## src/rtl/hex_display_scanner.sv

```systemverilog
// Time-multiplexed hex digit scanner feeding a 7-segment decoder: refresh timing,
// anti-ghost blanking, tear-free updates, leading-zero suppression and blink.
module hex_display_scanner #(
  parameter int NUM_DIGITS   = 4,
  parameter int REFRESH_DIV  = 50000,
  parameter int BLANK_GAP    = 16,
  parameter int BLINK_FRAMES = 64
) (
  input  logic                    clk_i,
  input  logic                    rst_i,
  input  logic                    load_i,
  input  logic [4*NUM_DIGITS-1:0] value_i,
  input  logic                    lz_blank_en_i,
  input  logic [NUM_DIGITS-1:0]   blink_mask_i,
  output logic [3:0]              nibble_o,
  output logic [NUM_DIGITS-1:0]   digit_en_o,
  output logic                    blank_o,
  output logic                    frame_done_o
);

  localparam int DW = 4 * NUM_DIGITS;
  localparam int CW = (REFRESH_DIV > 1) ? $clog2(REFRESH_DIV) : 1;
  localparam int IW = (NUM_DIGITS > 1) ? $clog2(NUM_DIGITS) : 1;
  localparam int FW = (BLINK_FRAMES > 1) ? $clog2(BLINK_FRAMES) : 1;

  localparam logic [CW-1:0] CNT_LAST = CW'(REFRESH_DIV - 1);
  localparam logic [CW-1:0] GAP_C    = CW'(BLANK_GAP);
  localparam logic [IW-1:0] IDX_LAST = IW'(NUM_DIGITS - 1);
  localparam logic [FW-1:0] FRM_LAST = FW'(BLINK_FRAMES - 1);

  // cnt_q/idx_q name the slot position whose outputs are produced at the next edge
  logic [CW-1:0]         cnt_q, cnt_d;
  logic [IW-1:0]         idx_q, idx_d;
  logic [FW-1:0]         frame_cnt_q, frame_cnt_d;
  logic                  phase_q, phase_d;
  logic [DW-1:0]         display_q, display_d;
  logic [DW-1:0]         pending_q, pending_d;
  logic                  pend_flag_q, pend_flag_d;
  logic [3:0]            nibble_d;
  logic [NUM_DIGITS-1:0] digit_en_d;
  logic                  blank_d;
  logic                  frame_done_d;

  logic                  frame_start_s;
  logic                  frame_end_s;
  logic                  zero_run_s;
  logic [NUM_DIGITS-1:0] lz_sup_s;
  logic [NUM_DIGITS-1:0] onehot_s;
  logic                  sup_s;

  assign frame_start_s = (cnt_q == '0) && (idx_q == '0);
  assign frame_end_s   = (cnt_q == CNT_LAST) && (idx_q == IDX_LAST);

  // Slot position and blink timing
  always_comb begin
    cnt_d       = cnt_q;
    idx_d       = idx_q;
    frame_cnt_d = frame_cnt_q;
    phase_d     = phase_q;
    if (cnt_q == CNT_LAST) begin
      cnt_d = '0;
      if (idx_q == IDX_LAST) begin
        idx_d = '0;
      end else begin
        idx_d = idx_q + IW'(1);
      end
    end else begin
      cnt_d = cnt_q + CW'(1);
    end
    if (frame_end_s) begin
      if (frame_cnt_q == FRM_LAST) begin
        frame_cnt_d = '0;
        phase_d     = ~phase_q;
      end else begin
        frame_cnt_d = frame_cnt_q + FW'(1);
      end
    end else begin
      frame_cnt_d = frame_cnt_q;
    end
  end

  // Double-buffered value: a load on the boundary edge bypasses the pending reg
  always_comb begin
    display_d   = display_q;
    pending_d   = pending_q;
    pend_flag_d = pend_flag_q;
    if (frame_start_s) begin
      if (load_i) begin
        display_d   = value_i;
        pend_flag_d = 1'b0;
      end else if (pend_flag_q) begin
        display_d   = pending_q;
        pend_flag_d = 1'b0;
      end else begin
        display_d   = display_q;
      end
    end else if (load_i) begin
      pending_d   = value_i;
      pend_flag_d = 1'b1;
    end else begin
      pending_d   = pending_q;
    end
  end

  // Suppression and next output values, evaluated on the display of this slot
  always_comb begin
    zero_run_s = 1'b1;
    lz_sup_s   = '0;
    for (int i = NUM_DIGITS - 1; i >= 0; i--) begin
      zero_run_s  = zero_run_s & (display_d[4*i +: 4] == 4'h0);
      lz_sup_s[i] = (i > 0) && zero_run_s;
    end
    onehot_s        = '0;
    onehot_s[idx_q] = 1'b1;
    sup_s = (lz_blank_en_i && lz_sup_s[idx_q]) || (phase_q && blink_mask_i[idx_q]);
    nibble_d = display_d[4*idx_q +: 4];
    if ((cnt_q < GAP_C) || sup_s) begin
      digit_en_d = '0;
    end else begin
      digit_en_d = onehot_s;
    end
    blank_d      = (digit_en_d == '0);
    frame_done_d = frame_end_s;
  end

  // State and registered outputs
  always_ff @(posedge clk_i or posedge rst_i) begin
    if (rst_i) begin
      cnt_q        <= '0;
      idx_q        <= '0;
      frame_cnt_q  <= '0;
      phase_q      <= 1'b0;
      display_q    <= '0;
      pending_q    <= '0;
      pend_flag_q  <= 1'b0;
      nibble_o     <= 4'h0;
      digit_en_o   <= '0;
      blank_o      <= 1'b1;
      frame_done_o <= 1'b0;
    end else begin
      cnt_q        <= cnt_d;
      idx_q        <= idx_d;
      frame_cnt_q  <= frame_cnt_d;
      phase_q      <= phase_d;
      display_q    <= display_d;
      pending_q    <= pending_d;
      pend_flag_q  <= pend_flag_d;
      nibble_o     <= nibble_d;
      digit_en_o   <= digit_en_d;
      blank_o      <= blank_d;
      frame_done_o <= frame_done_d;
    end
  end

endmodule

```

## config.mk

```make
export PLATFORM = asap7
export DESIGN_NAME = hex_display_scanner
export DESIGN_NICKNAME = d
export VERILOG_FILES = /design/src/rtl/hex_display_scanner.sv
export SDC_FILE = /design/constraint.sdc
export NUM_CORES = 1
export LEC_CHECK = 0
export ABC_AREA = 1
export BUFFER_PORTS_ARGS = -buffer_cell BUFx2_ASAP7_75t_R
export CAP_MARGIN = 30
export CORE_ASPECT_RATIO = 2
export CORE_MARGIN = 1.2
export CORE_UTILIZATION = 60
export CORNER = WC
export CTS_CLUSTER_SIZE = 25
export DETAILED_ROUTE_END_ITERATION = 10
export PLACE_DENSITY = 0.81
export SETUP_SLACK_MARGIN = 5.0
export SLEW_MARGIN = 20
export SYNTH_ARGS = -nofsm -noshare
export SYNTH_HDL_FRONTEND = slang
export SYNTH_SLANG_ARGS = --single-unit
export TNS_END_PERCENT = 30
```

## constraint.sdc

```tcl
# times in ps, capacitances in fF
create_clock -name clk_i -period 580 [get_ports clk_i]
set_clock_uncertainty 5 [all_clocks]
set_input_delay 87 -clock clk_i [delete_from_list [all_inputs] [get_ports clk_i]]
set_output_delay 87 -clock clk_i [all_outputs]
set_load 0.5 [all_outputs]
```

==> metrics.log, run 1 <==
[metrics] outcome: completed
[metrics] wire length per cell after detailed routing: 1.56 µm
[metrics] commonest non-fill, non-tap cell in the layout: INVx1
[metrics] max-slew violation count: 0
[metrics] fraction of the cycle the final worst path needs: between 90 and 100%
[metrics] post-layout min period: ~540 ps
[metrics] worst-path fanout max: 12
[metrics] PortBufs: 33
[metrics] Root Buffer: BUFx4
[metrics] die extent in x: 9.31 µm
[metrics] Hold Crit Class: in -> async
[metrics] most used cells in the layout excluding fill and tap cells: INVx1, DFFASRHQNx1, TIEHIx1
[metrics] Warnings, synthesis: 1
[metrics] Synth Instances: 413
[metrics] Clk pin slew, worst setup/hold paths: 32 ps
[metrics] gr usage total: 8.39%
[metrics] count of routing violations after the opening detailed-route iteration: 33
[metrics] number of buffers inserted by hold repair at cts: 0
[metrics] final-layout fill cell count: approximately 500
[metrics] die area: 151 µm²
[metrics] arrival time at the worst endpoint: 598 ps
[metrics] clock share of power: 42.4%
[metrics] total clock buffers created by CTS: 9
[metrics] number of detailed-route iterations in the first pass: 6
[metrics] post-cts resize count: 0
[metrics] clock tree from TritonCTS: built
[metrics] first-pass GRT wire length: approximately 1.6 mm
[metrics] Internal Power: approximately 140 µW
[metrics] core footprint: between 90 and 100 µm²
[metrics] number of remaining DRC errors: 0
[metrics] fraction of layout instances using a drive strength above 1: a little under a quarter
[metrics] Final Hold Slack: around 6.1 ps
[metrics] average cell area after synthesis: about 0.14 µm²
[metrics] number of ports placed on the die boundary: 34
[metrics] Syn-to-layout area delta: 17.2%
[metrics] post-synth cell types: 32
[metrics] Fmax achieved: roughly 1800 MHz
[metrics] unrepaired setup endpoints after global routing: false
[metrics] power density over cell area: 2890 mW/mm²
[metrics] remaining global-route overflow: 0
[metrics] leak pwr: between 0.6 and 0.7 µW
[metrics] maximum number of pins on one net before global-route repair: 58
[metrics] critical path data required time: about 630 ps
[metrics] DR vias: approximately 3.7k
[metrics] post-route ant nets: 0
[metrics] classification of the worst setup path: reg -> reg
[metrics] number of buffers on the longest clock path: 2
[metrics] detailed-placement wirelength estimate: a little under 800 µm
[metrics] Sequential Power Share: between 40% and 50%
[metrics] part of the Yosys area used for sequential elements: roughly 45%
[metrics] Hold Vio Cnt, Final: 0
[metrics] accumulated negative setup slack: 0 ps
[metrics] postcts setup bufs: 0
[metrics] logic gate share of total power: about 14%
[metrics] Sw Pwr: 53.3 µW
[metrics] worst-margin pin slew: 127 ps
[metrics] Die Y-Extent: roughly 16 µm
[metrics] number of failing setup endpoints in the final timing report: 0
[metrics] Clk Latency, worst-skew pair: between 90 and 100 ps
[metrics] H-tree lvl count: 3
[metrics] ant diodes: 0
[metrics] critical path endpoint category: register
[metrics] final layout net count: 545
[metrics] final RePlAce weighted congestion: about 0.56
[metrics] number of vias per cell after detailed routing: between 5 and 6
[metrics] Synth Cell Area: roughly 57 µm²
[metrics] peak ir drop on the vdd network: about 1000 µV
[metrics] Synth Register Bits: between 60 and 70
[metrics] initial core utilization: between 60 and 70%
[metrics] routed wire length: 975 µm
[metrics] switching share of power: a little over a quarter
[metrics] clk sinks: 68
[metrics] headroom to the max-slew limit: ~60%
[metrics] via count of the first global-routing pass: 3637
[metrics] kind of start point of the critical path: register
[metrics] site row count: 50
[metrics] count of maximum capacitance violations: 0
area by class of cell:
cell class	instances	area, µm²	share of cell area, %
multi-input cells	256	26.7	39.8
flip-flops and latches	68	25.8	38.4
repair buffers	42	3.43	5.10
inverters	76	3.41	5.08
tie cells	68	2.97	4.43
well taps	100	2.92	4.34
clock buffers	15	1.90	2.82
critical path, stage by stage, from the launching register on:
cell and delay (ps):
DFFASRHQNx1 113, NAND2x1 37, OR3x2 80, INVx4 34, NAND2x2 55, NOR2x1 45
OAI21x1 27, NOR2x1 23, AOI21x1 23, OAI21x1 37, NOR2x1 24
per-layer routing:
layer | vias up | part of all wire, % | wire length [µm] | GRT usage, %
M4 | 33 | 5.0 | 49 | 2.34
M1 | 1446 | - | - | -
M7 | - | 0 | 0 | 0
M6 | 0 | 0 | 0 | 0
M2 | 2035 | 31 | 305 | 14.8
M5 | 0 | 3.2 | 31 | 2.63
M3 | 147 | 60 | 588 | 20.5
final timing paths:
path | startpoint | end | slack, ps | cells after the start
max in group asynchronous | rst_i | pending_q[12] | 360 | 5
min in group clk_i | value_i[1] | pending_q[1] | 24 | 2
setup / recovery | cnt_q[0] | digit_en_o[2] | 35 | 10
hold / removal | rst_i | nibble_o[0] | 6 | 2
setup reg to reg | cnt_q[0] | digit_en_o[2] | 35 | 10
hold reg to reg | display_q[3] | display_q[3] | 80 | 1
flip-flops by register name, indices dropped and copies added (netlist names):
name          flops
pending_q        16
blank_o           1
phase_q           1
cnt_q            16
frame_cnt_q       6
pend_flag_q       1
idx_q             2
display_q        16
digit_en_o        4
frame_done_o      1
nibble_o          4
cell usage after synthesis, drive strengths merged:
master | n | area share, %
AND2 | 21 | 3.2
AND3 | 13 | 2.0
AND4 | 2 | 0.36
AND5 | 1 | 0.20
AO21 | 31 | 4.7
AO22 | 5 | 1.1
AOI21 | 9 | 1.8
AOI22 | 8 | 2.0
AOI221 | 1 | 0.36
BUF | 12 | 2.4
DFFASRHQN | 68 | 45
INV | 76 | 5.9
NAND2 | 48 | 7.5
NAND3 | 7 | 2.2
NOR2 | 47 | 7.6
NOR3 | 1 | 0.28
OA21 | 15 | 2.7
OA211 | 1 | 0.20
OA22 | 1 | 0.25
OAI21 | 28 | 5.7
OR3 | 3 | 0.48
TIEHI | 1 | 0.076
XNOR2 | 1 | 0.28
XOR2 | 13 | 3.6
logic make-up after synthesis:
family	after synthesis	share of synthesized area, %
simple gates	143	23.8
buf+inv	88	8.27
xor+xnor	14	3.92
compound gates	99	18.9
other cells	1	0.0763
flops	68	45.0
per-stage QoR:
stage	cells	total power [µW]	utilization (%)	instance area (µm²)	worst slack [ps]
5_1_grt	625	199	72.5	67.1	16.7
3_5_place_dp	608	113	69.9	64.7	41.2
3_3_place_gp	608	112	69.9	64.7	53.3
4_1_cts	623	193	72.0	66.6	37.6
6_report	625	194	72.5	67.1	35.1
2_1_floorplan	480	108	-	60.2	58.9
power by group through the flow:
stage	registers [µW]	logic [µW]	clock network, µW
floorplan	85.8	21.7	0
global placement	85.9	26.5	0
detailed placement	86.0	26.7	0
CTS	84.0	26.8	82.2
global route	84.1	29.5	85.8
finish	83.9	27.8	82.1
Note: power is estimated with default switching activity, not from simulation.
==> run 2, diff against run 1 <==
--- a/config.mk
+++ b/config.mk
@@ -14,6 +14,7 @@
 export CORNER = WC
 export CTS_CLUSTER_SIZE = 25
 export DETAILED_ROUTE_END_ITERATION = 10
+export MAX_ROUTING_LAYER = M5
 export PLACE_DENSITY = 0.81
 export SETUP_SLACK_MARGIN = 5.0
 export SLEW_MARGIN = 20
==> run 2 against run 1 <==
Against the previous run: non-clock buffer count decreased by 2; sequential share of layout area increased by 0.28 points; largest cell class unchanged; fmax increased by 0.22%; highest routed layer unchanged; global-route usage increased by 2.5 points; largest power group unchanged; flip-flop and latch count unchanged; clock power decreased by 0.7%; wire length decreased by 1.3%; hold slack improved by 19 ps.
==> metrics.log, run 2 (same netlist as run 1, synthesis figures left out) <==
[metrics] outcome: completed
[metrics] die area: 151 µm²
[metrics] routed wire length: approximately 960 µm
[metrics] Sw Pwr: around 53 µW
[metrics] fraction of the cycle the final worst path needs: a little over nine tenths
[metrics] Internal Power: 139 µW
[metrics] Fmax achieved: approximately 1800 MHz
[metrics] site row count: 50
[metrics] number of detailed-route iterations in the first pass: 5
[metrics] Final Hold Slack: between 20 and 25 ps
[metrics] max-slew violation count: 0
[metrics] share of the core filled with cells: a little under three quarters
[metrics] commonest non-fill, non-tap cell in the layout: INVx1
[metrics] number of failing setup endpoints in the final timing report: 0
[metrics] PortBufs: 33
[metrics] Root Buffer: BUFx4
[metrics] accumulated negative setup slack: 0 ps
[metrics] headroom to the max-slew limit: 35.9%
[metrics] final RePlAce weighted congestion: between 0.6 and 0.7
[metrics] critical path endpoint category: register
[metrics] maximum number of pins on one net before global-route repair: 58
[metrics] H-tree lvl count: 3
[metrics] critical path data required time: roughly 630 ps
[metrics] final layout net count: about 540
[metrics] post-route ant nets: 0
[metrics] post-layout min period: around 540 ps
[metrics] Hold Vio Cnt, Final: 0
[metrics] arrival time at the worst endpoint: approximately 600 ps
[metrics] wire length per cell after detailed routing: ~1.5 µm
[metrics] switching share of power: between 20 and 30%
[metrics] initial core utilization: between 60 and 70%
[metrics] number of vias per cell after detailed routing: 5.82
[metrics] power density over cell area: between 2000 and 3000 mW/mm²
[metrics] Die Y-Extent: approximately 16 µm
[metrics] worst-path fanout max: 9
[metrics] count of maximum capacitance violations: 0
[metrics] most used cells in the layout excluding fill and tap cells: INVx1, DFFASRHQNx1, TIEHIx1
[metrics] number of buffers on the longest clock path: 2
[metrics] core footprint: 92.6 µm²
[metrics] kind of start point of the critical path: register
[metrics] number of buffers inserted by hold repair at cts: 0
[metrics] worst-margin pin slew: approximately 200 ps
[metrics] remaining global-route overflow: 0
[metrics] total clock buffers created by CTS: 9
[metrics] count of routing violations after the opening detailed-route iteration: approximately 50
[metrics] Hold Crit Class: in -> reg
[metrics] Clk pin slew, worst setup/hold paths: around 32 ps
[metrics] Final Power: between 150 and 200 µW
[metrics] via count of the first global-routing pass: 3703
[metrics] first-pass GRT wire length: 1.61 mm
[metrics] number of ports placed on the die boundary: 34
[metrics] clk sinks: between 60 and 70
[metrics] post-cts resize count: 0
[metrics] fraction of layout instances using a drive strength above 1: a little under a quarter
[metrics] DR vias: roughly 3.6k
[metrics] leak pwr: about 0.64 µW
[metrics] biggest registers after layout: cnt_q: 16 flops, display_q: 16 flops, pending_q: 16 flops
[metrics] R2R Setup Slk: 36 ps
[metrics] clock share of power: 42.4%
[metrics] logic gate share of total power: about 14%
[metrics] die extent in x: between 9 and 10 µm
[metrics] detailed-placement wirelength estimate: ~780 µm
[metrics] Syn-to-layout area delta: 16.3%
[metrics] number of remaining DRC errors: 0
[metrics] final-layout fill cell count: slightly below 500
[metrics] peak ir drop on the vdd network: 1210 µV
[metrics] postcts setup bufs: 0
[metrics] ant diodes: 0
[metrics] gr usage total: about 11%
[metrics] Clk Latency, worst-skew pair: 90 ps
[metrics] clock tree from TritonCTS: built
[metrics] unrepaired setup endpoints after global routing: false
[metrics] Sequential Power Share: a little over two fifths
[metrics] classification of the worst setup path: reg -> reg
## run 2: changes by cell type in the layout (fill, tap and decap cells not counted), sizes merged
cell  delta
BUF      -2
## run 2: path summary, 6_finish.rpt
check | endpoint | startpoint | cells past startpoint
worst max-delay path | digit_en_o[2] | cnt_q[10] | 11
worst min-delay path | pending_q[1] | value_i[1] | 2
worst max register to register | digit_en_o[2] | cnt_q[10] | 11
worst min register to register | cnt_q[0] | cnt_q[0] | 0
max in group asynchronous | pending_q[7] | rst_i | 3
min in group asynchronous | nibble_o[0] | rst_i | 2
## run 2: per-layer routing
metal	up-vias	routed length, µm	GRT usage (%)
M1	1442	-	-
M2	2040	316	14.4
M3	109	568	20.2
M4	37	35	1.88
M5	0	42	3.49
M6	0	0	-
M7	-	0	-
## run 2: final cells by class
class	instances	area (µm²)	area share [%]
clock buffers	15	1.90	2.84
inverters	76	3.43	5.14
multi-input cells	256	26.7	40.1
flip-flops and latches	68	25.8	38.7
well taps	100	2.92	4.37
tie cells	68	2.97	4.46
repair buffers	40	2.93	4.40
## run 2: power by group through the flow
stage | Combinational [µW] | Clock [µW] | Sequential, µW
floorplan | 21.7 | 0 | 85.8
global placement | 26.4 | 0 | 85.9
detailed placement | 26.6 | 0 | 86.0
CTS | 26.8 | 82.0 | 84.0
global route | 28.7 | 85.8 | 84.1
finish | 27.0 | 81.5 | 83.9
## run 2: stage by stage
step	setup slack [ps]	instance area (µm²)	cells
after CTS	36.8	66.6	623
after global placement	53.0	64.7	608
final	36.3	66.7	623
after detailed placement	40.6	64.7	608
after floorplan	58.9	60.2	480
after global routing	13.9	66.7	623
## run 2: worst max-delay path: stages, from the launching register on
cell and delay (ps):
DFFASRHQNx1 118, NAND2x1 44, NOR2x2 42, NAND2x1 32, NOR2x1 33, NAND2x2 53, NOR2x1 45, OAI21x1 27
NOR2x1 23, AOI21x1 22, OAI21x1 37, NOR2x1 24
